## src/rtl/rf_wb_arbiter.sv

```systemverilog
// Write-back arbiter for the RV32I register file: N_REQ producers share one write port,
// plus a per-register busy scoreboard for RAW hazard detection at issue.

module rf_wb_sb_cell (
    input  logic clk,
    input  logic rst,
    input  logic set,
    input  logic clr,
    output logic busy
);
    // A new reservation outranks a commit landing on the same edge.
    always_ff @(posedge clk or posedge rst) begin
        if (rst)      busy <= 1'b0;
        else if (set) busy <= 1'b1;
        else if (clr) busy <= 1'b0;
    end
endmodule

module rf_wb_arbiter #(
    parameter int N_REQ = 3,
    parameter bit RR_EN = 1'b1
) (
    input  logic                 clk,
    input  logic                 rst,
    input  logic [N_REQ-1:0]     req_valid,
    output logic [N_REQ-1:0]     req_ready,
    input  logic [5*N_REQ-1:0]   req_rd,
    input  logic [32*N_REQ-1:0]  req_data,
    input  logic                 alloc_valid,
    input  logic [4:0]           alloc_rd,
    output logic [31:0]          sb_busy,
    output logic                 cu_rdwrite,
    output logic [4:0]           rd_addr,
    output logic [31:0]          rd_in,
    output logic [1:0]           grant_id
);
    typedef struct packed {
        logic [4:0]  rd;
        logic [31:0] data;
    } wb_req_t;

    wb_req_t [N_REQ-1:0] reqs;
    wb_req_t             sel;
    logic [1:0]          ptr, ptr_nxt, start, gnt_idx;
    logic [2:0]          sum, idx;
    logic                any;

    for (genvar i = 0; i < N_REQ; i++) begin : g_unpack
        assign reqs[i].rd   = req_rd[5*i +: 5];
        assign reqs[i].data = req_data[32*i +: 32];
    end

    assign start = RR_EN ? ptr : 2'd0;

    // First valid index at or above the start point, wrapping modulo N_REQ.
    always_comb begin
        req_ready = '0;
        gnt_idx   = '0;
        ptr_nxt   = ptr;
        sel       = '0;
        any       = 1'b0;
        sum       = '0;
        idx       = '0;
        for (int k = 0; k < N_REQ; k++) begin
            sum = {1'b0, start} + 3'(k);
            idx = (sum >= 3'(N_REQ)) ? sum - 3'(N_REQ) : sum;
            if (!any && req_valid[idx]) begin
                any            = 1'b1;
                req_ready[idx] = 1'b1;
                gnt_idx        = idx[1:0];
                sel            = reqs[idx];
                ptr_nxt        = (idx == 3'(N_REQ - 1)) ? 2'd0 : idx[1:0] + 2'd1;
            end
        end
    end

    // Output stage: address/data hold when idle, write enable is a one-cycle pulse.
    always_ff @(posedge clk or posedge rst) begin
        if (rst) begin
            cu_rdwrite <= 1'b0;
            rd_addr    <= '0;
            rd_in      <= '0;
            grant_id   <= '0;
            ptr        <= '0;
        end else begin
            cu_rdwrite <= any && (sel.rd != 5'd0);
            if (any) begin
                rd_addr  <= sel.rd;
                rd_in    <= sel.data;
                grant_id <= gnt_idx;
                ptr      <= ptr_nxt;
            end
        end
    end

    assign sb_busy[0] = 1'b0;

    // Clearing on cu_rdwrite means busy drops on the same edge the register file commits.
    for (genvar r = 1; r < 32; r++) begin : g_sb
        rf_wb_sb_cell u_cell (
            .clk  (clk),
            .rst  (rst),
            .set  (alloc_valid && (alloc_rd == 5'(r))),
            .clr  (cu_rdwrite && (rd_addr == 5'(r))),
            .busy (sb_busy[r])
        );
    end
endmodule
```

## config.mk

```make
export PLATFORM = ihp-sg13g2
export DESIGN_NAME = rf_wb_arbiter
export DESIGN_NICKNAME = d
export VERILOG_FILES = /design/src/rtl/rf_wb_arbiter.sv
export SDC_FILE = /design/constraint.sdc
export NUM_CORES = 1
export LEC_CHECK = 0
export ABC_CLOCK_PERIOD_IN_PS = 3690
export BUFFER_PORTS_ARGS = -buffer_cell sg13g2_buf_2
export CORE_MARGIN = 24
export CORE_UTILIZATION = 55
export CTS_BUF_LIST = sg13g2_buf_8
export CTS_CLUSTER_SIZE = 4
export DETAILED_ROUTE_END_ITERATION = 10
export GPL_TIMING_DRIVEN = 0
export PLACE_DENSITY_LB_ADDON = 0.25
export SETUP_SLACK_MARGIN = 0.05
export SLEW_MARGIN = 20
export SYNTH_ARGS = -nofsm -noshare
export SYNTH_HDL_FRONTEND = slang
export SYNTH_HIERARCHICAL = 1
export SYNTH_SLANG_ARGS = --single-unit
```

## constraint.sdc

```tcl
create_clock -name clk -period 3.69 [get_ports clk]
set_input_delay 0.738 -clock clk [delete_from_list [all_inputs] [get_ports clk]]
set_output_delay 0.738 -clock clk [all_outputs]
set_load 0.005 [all_outputs]
```

* Word-level counts from Yosys, hierarchy flattened
Cells that the tools add are included.
Widths: inputs -> output; s select.
** Word-level totals
- Bits in registers :: 73
- Output and inout bits :: 75
- Logic and storage cells :: 325
** Operators by class
- Add/subtract/negate cells :: 8
- $lt $le $gt $ge :: 9
- Eq/ne operators :: 65
- Mux-type cells :: 101
- Bitwise logic cells :: 2
- Reductions and logical operators :: 104
** Operator list (number)
- $bmux 37 s2 :: 3
- $mux 37 :: 6
- $eq 5x5->1 const B :: 32
- $eq 5x4->1 const B :: 16
- $mux 1 :: 71
- $logic_and 1x1->1 :: 68
- $reduce_bool 2->1 :: 31
- $eq 5x3->1 const B :: 8
- $eq 5x2->1 const B :: 4
- $mux 2 :: 9
- $mux 3 :: 6
- $eq 5x1->1 const B :: 2
- $eq 3x2->1 const B :: 3
- $ge 3x1->1 const B :: 3
- $lt 3x3->1 const B :: 3
- $add 2x1->2 const B :: 3
- $bmux 1 s2 :: 3
- $demux 1 s2 :: 3
- $ge 3x2->1 const B :: 2
- $or 3x3->3 :: 2
- $sub 3x2->3 const B :: 2
- $reduce_bool 5->1 :: 1
- $add 2x1->3 const B :: 1
- $add 2x2->3 const B :: 1
- 5 further kinds :: 6

* Depth between registers and ports, before layout
Gate-level depths: netlist of run 1.
- Word-level depth :: 13
- Gate-level depth with buffers :: 10
- Depth with buffers taken out :: 6

* Cells and area by module
Netlist of run 1, hierarchy kept.
** Modules (own cells, without submodules)
- rf_wb_arbiter :: instances 1, cells an instance 574, area an instance 6980.3 um2, seq. area each 2057.5 um2
- rf_wb_sb_cell :: instances 31, cells an instance 4, area an instance 74.4 um2, seq. area each 49.0 um2

* Worst setup path after synthesis of run 1
Ideal clock, no wire load.
- Path type :: input -> output
- Start point :: in req_valid[1]
- End point :: out req_ready[2]
- Data arrival time :: 1378 ps
- Required time :: 2952 ps
- Setup slack :: 1574 ps
- Cell stages on the path :: 6
- Path buffers :: 3
- Cells stage by stage :: buf_2 -> nand2b_1 -> a21oi_1 -> nand2b_1 -> buf_4 -> buf_4
** On the way
- Cells in the longest elaborated chain, start to end :: 9
** Ends and longest elaborated chain
- from (decl) :: line 25 : input logic [N_REQ-1:0] req_valid,
- $bmux 1 s2 :: line 67 : if (!any && req_valid[idx]) begin
- $mux 1 (implied by the code) :: line 67
- $mux 1 :: line 67
- $logic_not 1->1 :: line 67
- $logic_and 1x1->1 :: line 67
- $mux 1 :: line 67
- $logic_not 1->1 :: line 67
- $logic_and 1x1->1 :: line 67
- $mux 3 * :: line 67
- to (decl) :: line 26 : output logic [N_REQ-1:0] req_ready,
Every way passes the cells marked *; elsewhere a longest branch is shown, timed or not. The select of a mux whose other input is x is not followed.

* Final worst setup path of run 1
- Start point :: in req_valid[0]
- End point :: out req_ready[2]
The elaborated chain is that of the path after synthesis.

==> flow_summary.json, run 1 <==
{
  "setup_viol": 0,
  "cp_max_fo": 8,
  "slew_viol_final": 0,
  "fp.dieH_um": 178,
  "period_share_pct": 76.4,
  "num_tap_cells": 0,
  "yosysSeqAreaShare_pct": 38.5,
  "antenna-diode-count": 0,
  "synth.avg_cell_area_um2": 13.3,
  "design_area_um2": 11800,
  "dr_total_vias": 6029,
  "synthTopCellsByArea": "dfrbpq_1, nand2_1, a21o_1",
  "num_rows": 33,
  "synth_top_area_share_pct": 38.5,
  "die_x_um": 178,
  "drtIter0Drc": 560,
  "relSlewSlack_pct": 87.6,
  "via_per_inst": 6.25,
  "hold_viol": 0,
  "tritoncts": "done",
  "tns_ns": 0,
  "drive_above_1_share_pct": 27.6,
  "criticalPathCategory": "input port to output pin",
  "cts_hold_buf": 0,
  "hp-class": "flip-flop to flip-flop",
  "dp_hpwl_um": 23800,
  "cp.arrival_ns": 2.08,
  "synth_largest_area_cell": "dfrbpq_1",
  "dp_cells": 940,
  "fin_skew_ns": 0.00373,
  "core_um2": 16200,
  "rsz0062_at_grt": "false",
  "fmax_mhz": 355,
  "synth.net_count": 820,
  "finalWorstSetupSlack_ns": 0.870,
  "pin_count": 197,
  "cts_max_level": 4,
  "ant_nets": 0,
  "violations": "max-fanout violations",
  "die_area_um2": 31700,
  "route.detailed.drc": 0,
  "yosysWarnings": 34,
  "start_util_pct": 57.5,
  "peakVddDrop_mv": 9.37,
  "insertion_delay_ns": 0.23,
  "clkTransAtPathRegs_ns": 0.03,
  "portBuffers": 190,
  "cp.required_ns": 2.95,
  "netlist_instances": 698,
  "routedWlPerCell_um": 29.5,
  "p_leak_nw": 338,
  "synth-seq-cells": 73,
  "max_slew.worst_pin.slew_ns": 0.311,
  "fin_total_pwr_mw": 2.82,
  "track_usage_pct": 11.9,
  "drv_fanout": 1,
  "placed_cell_area_um2": 11400,
  "cts_setup_buffers": 0,
  "gp_congestion": 0.624,
  "grt-ovfl-total": 0,
  "crit_path_end_kind": "output pin",
  "area_delta_synth_final_pct": 27.3,
  "grt_first_pass_wirelength_um": 42000,
  "startpoint_type": "input port",
  "drt_wl_total_um": 28400,
  "cts_buffer_depth": 2,
  "cts_resized": 0,
  "maxCapViolations": 0,
  "power_density_nw_per_um2": 239,
  "first_pass_iters": 5,
  "period_needed_ns": 2.82,
  "synth_cell_types": 30,
  "final_nets": 1081,
  "cts-root-buf": "buf_8",
  "cts_sinks": 73,
  "status": "finished, violations left",
  "place_ws_ns": 0.914,
  "cts_buffers": 17,
  "grt_max_degree": 17,
  "antenna_found_initial": 0,
  "final_cells": 964,
  "mappedNetlistArea_um2": 9290,
  "grt_pass1_vias": 5824
}
## layout make-up
cell class | instances | area (um2)
clock buffers | 17 | 401
plain buffers | 49 | 513
flip-flops and latches | 73 | 3580
clock inverters | 7 | 38.1
repair buffers | 242 | 2100
multi-input cells | 452 | 4460
tie cells | 1 | 7.26
inverters | 123 | 733
fillers | 829 | 4340
## worst max-delay path, cell delays in order
cell and delay (ns):
buf_4 0.07, buf_1 0.15, buf_4 0.14, buf_1 0.16
a21oi_1 0.12, nand2b_1 0.19, buf_4 0.13, buf_1 0.16
buf_4 0.13, buf_2 0.08
## per-layer routing
layer   routed length [um]  global-route usage [%]  up-vias
Metal1                   -                       -     2912
Metal2               14100                    30.6     2804
Metal3               12200                    17.7      307
Metal4                2040                   0.747        6
Metal5                  27                       0        -
## final timing paths
path / start / cells after the start / endpoint / slack, ns
hold reg to reg: rd_in[24] / 2 / rd_in[24] / 0.29
hold / removal: rd_in[24] / 2 / rd_in[24] / 0.29
min in group asynchronous: rst / 3 / g_sb[28].u_cell/busy / 0.85
setup reg to reg: ptr[0] / 13 / rd_in[21] / 1.60
setup / recovery: req_valid[0] / 10 / req_ready[2] / 0.87
max in group asynchronous: rst / 6 / grant_id[1] / 2.12
## report_power, final
part           internal [mW]  switching (mW)  total (mW)
clock network          0.340           0.221       0.562
logic                  0.382           0.395       0.777
registers               1.40          0.0856        1.48
## cells in the mapped netlist, drive strengths merged
library cell	count
inv	123
and3	6
nor3	7
or4	2
nand2b	22
tielo	1
or2	7
a21oi	39
and2	11
and4	1
a22oi	41
a21o	40
nand3b	3
nand4	3
o21ai	39
dfrbpq	73
mux2	17
nand2	76
a221oi	34
nor2	69
nand3	16
or3	2
nor2b	17
buf	49
## stage by stage
step | hold WS [ns] | util, %
6_report | 0.286 | 73.2
5_1_grt | 0.302 | 73.2
3_3_place_gp | 0.276 | 68.1
2_1_floorplan | 0.274 | -
4_1_cts | 0.287 | 73.2
3_5_place_dp | 0.278 | 70.4
## cell usage in the layout, fill, tap and decap left out, types with 22 or more instances in the layout
cell,instances
buf_2,201
inv_1,97
buf_1,76
nand2_1,76
dfrbpq_1,73
nor2_1,69
a22oi_1,41
a21o_1,40
a21oi_1,39
o21ai_1,39
a221oi_1,34
inv_2,32
nand2b_1,22
## kinds of logic (layout without fill, tap and decap cells)
family / after synthesis / count (layout) / share of synthesized area [%]
and+or+nand+nor: 242 / 242 / 21.5
AOI/OAI and AO/OA: 193 / 193 / 23.2
buffers and inverters: 172 / 438 / 13.4
DFF: 73 / 73 / 38.5
muxes: 17 / 17 / 3.32
other: 1 / 1 / 0.0782
## registers in the layout (all words and copies together), names as in the netlist
register and cells:
rd_in 32, cu_rdwrite 1, g_sb.u_cell/busy 31, rd_addr 5, grant_id 2, ptr 2
No activity file was read; power rests on OpenSTA's default activity.
==> run 2: changes to the inputs <==
--- a/config.mk
+++ b/config.mk
@@ -5,10 +5,10 @@
 export SDC_FILE = /design/constraint.sdc
 export NUM_CORES = 1
 export LEC_CHECK = 0
-export ABC_CLOCK_PERIOD_IN_PS = 3690
+export ABC_CLOCK_PERIOD_IN_PS = 2500
 export BUFFER_PORTS_ARGS = -buffer_cell sg13g2_buf_2
 export CORE_MARGIN = 24
-export CORE_UTILIZATION = 55
+export CORE_UTILIZATION = 48
 export CTS_BUF_LIST = sg13g2_buf_8
 export CTS_CLUSTER_SIZE = 4
 export DETAILED_ROUTE_END_ITERATION = 10
==> constraint.sdc (replaced) <==
create_clock -name clk -period 2.5 [get_ports clk]
set_input_delay 0.5 -clock clk [delete_from_list [all_inputs] [get_ports clk]]
set_output_delay 0.5 -clock clk [all_outputs]
set_load 0.005 [all_outputs]
==> flow_summary.json, run 2 (same netlist as run 1, synthesis figures left out) <==
{
  "final_cell_mix": "buf_2, inv_1, buf_1, nand2_1, dfrbpq_1",
  "drt_wl_total_um": 26900,
  "num_rows": 36,
  "cts_sinks": 73,
  "period_needed_ns": 2.30,
  "crit_path_end_kind": "output pin",
  "drv_fanout": 1,
  "cp.arrival_ns": 1.80,
  "fp.dieH_um": 187,
  "gp_congestion": 0.579,
  "cts-root-buf": "buf_8",
  "criticalPathCategory": "input port to output pin",
  "fmax_mhz": 434,
  "grt-ovfl-total": 0,
  "tritoncts": "done",
  "clkTransAtPathRegs_ns": 0.03,
  "peakVddDrop_mv": 19.6,
  "r2r_start": "ptr[1]",
  "track_usage_pct": 10.1,
  "violations": "max-fanout violations",
  "die_area_um2": 35000,
  "pin_count": 197,
  "cp.required_ns": 2.00,
  "drtIter0Drc": 361,
  "dr_total_vias": 5624,
  "dr_wl_metal3_um": 12300,
  "portBuffers": 190,
  "hp-class": "flip-flop to flip-flop",
  "startpoint_type": "input port",
  "rsz0062_at_grt": "false",
  "num_tap_cells": 0,
  "via_per_inst": 5.83,
  "r2r_cells": 13,
  "insertion_delay_ns": 0.23,
  "cts_buffers": 17,
  "cts_setup_buffers": 0,
  "maxCapViolations": 0,
  "period_share_pct": 92.1,
  "grt_pass1_vias": 5731,
  "crit_start": "req_valid[0]",
  "area_delta_synth_final_pct": 27.4,
  "relSlewSlack_pct": 87.8,
  "max_slew.worst_pin.slew_ns": 0.306,
  "grt_max_degree": 17,
  "fin_total_pwr_mw": 4.14,
  "start_util_pct": 49.2,
  "p_leak_nw": 494,
  "antenna-diode-count": 0,
  "grt_first_pass_wirelength_um": 39500,
  "setup_viol": 0,
  "slew_viol_final": 0,
  "reg_top3": "rd_in: 32 flops, g_sb.u_cell/busy: 31 flops, rd_addr: 5 flops",
  "core_um2": 18900,
  "top_layer_used": "Metal5",
  "wl_metal2_um": 13400,
  "min_from": "rd_in[23]",
  "wl_metal4_um": 1100,
  "largest-register": "rd_in",
  "hold_viol": 0,
  "final_common_cell": "buf_2",
  "first_pass_iters": 5,
  "cts_max_level": 4,
  "ant_nets": 0,
  "final_nets": 1081,
  "holdPathStages": 2,
  "drive_above_1_share_pct": 27.7,
  "fin_skew_ns": 0.00465,
  "antenna_found_initial": 0,
  "route.detailed.drc": 0,
  "status": "finished, violations left",
  "cts_buffer_depth": 2,
  "routedWlPerCell_um": 27.9,
  "power_density_nw_per_um2": 350,
  "cts_resized": 0,
  "tns_ns": 0,
  "dp_hpwl_um": 22600,
  "largest_reg_flops": 32,
  "cp_max_fo": 8,
  "die_x_um": 187,
  "cts_hold_buf": 0
}
==> run 2: cell count changes in the layout (fill, tap and decap cells not counted) <==
cell | before | now
nand2b_1 | 22 | 21
nand2b_2 | 0 | 1
==> run 2: layer usage <==
metal	up-vias	track usage, %
Metal5	-	0
Metal4	7	0.130
Metal3	181	16.2
Metal2	2530	25.1
Metal1	2906	-
==> run 2: power by group <==
group	switching [mW]	total [mW]	internal [mW]
Clock	0.324	0.826	0.502
Sequential	0.124	2.19	2.06
Combinational	0.564	1.13	0.564
Total	1.01	4.14	3.13
==> run 2: final cells by class <==
cell class                 count  area (um2)
inverter                     123         733
tie                            1        7.26
clock buffer                  17         401
multi-input combinational    452        4460
buffer                        49         513
timing repair buffer         242        2100
sequential                    73        3580
clock inverter                 7        38.1
fill                        1100        7040
==> run 2: critical path, stage by stage <==
cell      delay, ns
buf_4          0.07
buf_1          0.15
buf_4          0.15
buf_1          0.16
a21oi_1        0.13
nand2b_2       0.17
buf_4          0.11
buf_1          0.15
buf_4          0.13
buf_2          0.08
==> run 2: final timing paths <==
| kind | to | slack (ns) |
|---|---|---|
| setup / recovery | req_ready[2] | 0.20 |
| hold / removal | rd_in[23] | 0.28 |
| setup reg to reg | rd_in[18] | 0.50 |
| hold reg to reg | rd_in[23] | 0.28 |
| max in group asynchronous | rd_in[16] | 0.97 |
| min in group asynchronous | g_sb[28].u_cell/busy | 0.57 |
==> run 2: through the flow <==
| step | instances | setup slack, ns | utilization (%) | area [um2] | hold WS (ns) |
|---|---|---|---|---|---|
| finish | 964 | 0.197 | 62.7 | 11800 | 0.282 |
| global route | 964 | 0.0954 | 62.7 | 11800 | 0.306 |
| CTS | 964 | 0.181 | 62.7 | 11800 | 0.286 |
| detailed placement | 940 | 0.183 | 60.3 | 11400 | 0.278 |
| global placement | 888 | 0.351 | 58.3 | 11000 | 0.276 |
| floorplan | 698 | 0.860 | - | 9290 | 0.274 |
==> run 3: changes to the inputs <==
--- a/config.mk
+++ b/config.mk
@@ -7,13 +7,16 @@
 export LEC_CHECK = 0
 export ABC_CLOCK_PERIOD_IN_PS = 2500
 export BUFFER_PORTS_ARGS = -buffer_cell sg13g2_buf_2
+export CELL_PAD_IN_SITES_DETAIL_PLACEMENT = 1
+export CELL_PAD_IN_SITES_GLOBAL_PLACEMENT = 2
 export CORE_MARGIN = 24
-export CORE_UTILIZATION = 48
+export CORE_UTILIZATION = 28
 export CTS_BUF_LIST = sg13g2_buf_8
-export CTS_CLUSTER_SIZE = 4
+export CTS_CLUSTER_SIZE = 6
 export DETAILED_ROUTE_END_ITERATION = 10
 export GPL_TIMING_DRIVEN = 0
 export PLACE_DENSITY_LB_ADDON = 0.25
+export RECOVER_POWER = 50
 export SETUP_SLACK_MARGIN = 0.05
 export SLEW_MARGIN = 20
 export SYNTH_ARGS = -nofsm -noshare
==> flow_summary.json, run 3 (same netlist as run 1, synthesis figures left out) <==
{
  "drtIter0Drc": 328,
  "num_rows": 47,
  "p_leak_nw": 1250,
  "cts_max_level": 4,
  "routedWlPerCell_um": 33.5,
  "relSlewSlack_pct": 87.2,
  "cts_sinks": 73,
  "criticalPathCategory": "input port to output pin",
  "largest-register": "rd_in",
  "final_nets": 1082,
  "status": "finished, violations left",
  "dp_hpwl_um": 27100,
  "grt_max_degree": 17,
  "clkTransAtPathRegs_ns": 0.03,
  "cp_max_fo": 8,
  "crit_path_top_delay_cell": "buf_1",
  "via_per_inst": 5.83,
  "startpoint_type": "input port",
  "hp-class": "flip-flop to flip-flop",
  "pin_count": 197,
  "portBuffers": 190,
  "cts_hold_buf": 0,
  "die_x_um": 230,
  "setup_viol": 0,
  "crit_path_end_kind": "output pin",
  "maxCapViolations": 0,
  "tritoncts": "done",
  "area_delta_synth_final_pct": 26.2,
  "antenna-diode-count": 0,
  "first_pass_iters": 4,
  "max_slew.worst_pin.slew_ns": 0.320,
  "ff2ff_setup_slack_ns": 0.27,
  "fp.dieH_um": 230,
  "violations": "max-fanout violations",
  "fin_skew_ns": 0.00591,
  "cts_buffers": 17,
  "start_util_pct": 28.7,
  "cp.arrival_ns": 1.79,
  "drive_above_1_share_pct": 21.0,
  "period_share_pct": 91.6,
  "crit_chain": "buf_4 -> buf_1 -> buf_4 -> buf_1 -> a21oi_1 -> nand2b_2 -> buf_4 -> buf_2 -> buf_4 -> buf_2",
  "drt_wl_total_um": 32300,
  "antenna_found_initial": 0,
  "fmax_mhz": 437,
  "slew_viol_final": 0,
  "insertion_delay_ns": 0.24,
  "route.detailed.drc": 0,
  "final_cell_mix": "buf_1, buf_2, inv_1, nand2_1, dfrbpq_1",
  "grt_pass1_vias": 6205,
  "grt_first_pass_wirelength_um": 46800,
  "cts_buffer_depth": 2,
  "dr_total_vias": 5624,
  "placed_cell_area_um2": 11400,
  "largest_reg_flops": 32,
  "final_common_cell": "buf_1",
  "track_usage_pct": 8.14,
  "num_tap_cells": 0,
  "cpMostUsedCell": "buf_4",
  "power_density_nw_per_um2": 353,
  "reg_top3": "rd_in: 32 flops, g_sb.u_cell/busy: 31 flops, rd_addr: 5 flops",
  "peakVddDrop_mv": 4.59,
  "rsz0062_at_grt": "false",
  "path_buf_inv": 8,
  "ant_nets": 0,
  "period_needed_ns": 2.29,
  "hold_viol": 0,
  "tns_ns": 0,
  "cts_setup_buffers": 0,
  "core_um2": 32300,
  "drv_fanout": 1,
  "cpPeakStageDelay_ns": 0.17,
  "cts_resized": 0,
  "grt-ovfl-total": 0,
  "design_area_um2": 11700,
  "gp_congestion": 0.543,
  "die_area_um2": 53000,
  "cp.required_ns": 2.00,
  "cpLargestDelayFamily": "buffers and inverters",
  "cts-root-buf": "buf_8"
}
==> run 3: changes by cell type in the layout (fill, tap and decap cells not counted), sizes merged <==
cell / previous run / this run
buf: 308 / 309
==> run 3: worst paths after layout <==
kind | from | to | cells past startpoint
max in group asynchronous | rst | rd_in[22] | 6
max | req_valid[0] | req_ready[2] | 10
min in group asynchronous | rst | g_sb[24].u_cell/busy | 3
min | rd_in[23] | rd_in[23] | 2
min reg2reg | rd_in[23] | rd_in[23] | 2
max reg2reg | ptr[1] | rd_in[20] | 14
==> run 3: layout make-up <==
type	count	area (um2)
plain buffers	49	513
clock inverters	7	38.1
inverters	123	733
repair buffers	243	1990
tie cells	1	7.26
multi-input cells	452	4460
flip-flops and latches	73	3580
clock buffers	17	401
fillers	2484	20600
==> run 3: where the power goes <==
part / switching (mW) / internal [mW]
Clock: 0.360 / 0.503
Combinational: 0.582 / 0.498
Sequential: 0.125 / 2.06
Total: 1.07 / 3.07
==> run 3: per-stage QoR <==
step | worst slack, ns | utilization, % | hold WS (ns) | std cells | power, mW
floorplan | 0.860 | - | 0.274 | 698 | 2.74
global placement | 0.189 | 34.1 | 0.277 | 888 | 3.34
detailed placement | 0.0869 | 35.3 | 0.279 | 941 | 3.39
CTS | 0.0921 | 36.6 | 0.289 | 965 | 4.27
global route | 0.0763 | 36.3 | 0.303 | 965 | 4.39
finish | 0.210 | 36.3 | 0.283 | 965 | 4.13
==> run 3: worst min-delay path: stages, from the launching register on <==
cell	delay, ns
dfrbpq_1	0.17
inv_1	0.03
a21oi_1	0.05
==> run 3: layer usage <==
layer / global-route usage, % / vias to the layer above / wire [um] / part of all wire (%)
Metal5: 0 / - / 17 / 0.053
Metal4: 0 / 4 / 486 / 1.5
Metal3: 13.9 / 84 / 15400 / 48
Metal2: 19.2 / 2629 / 16400 / 51
Metal1: - / 2907 / - / -
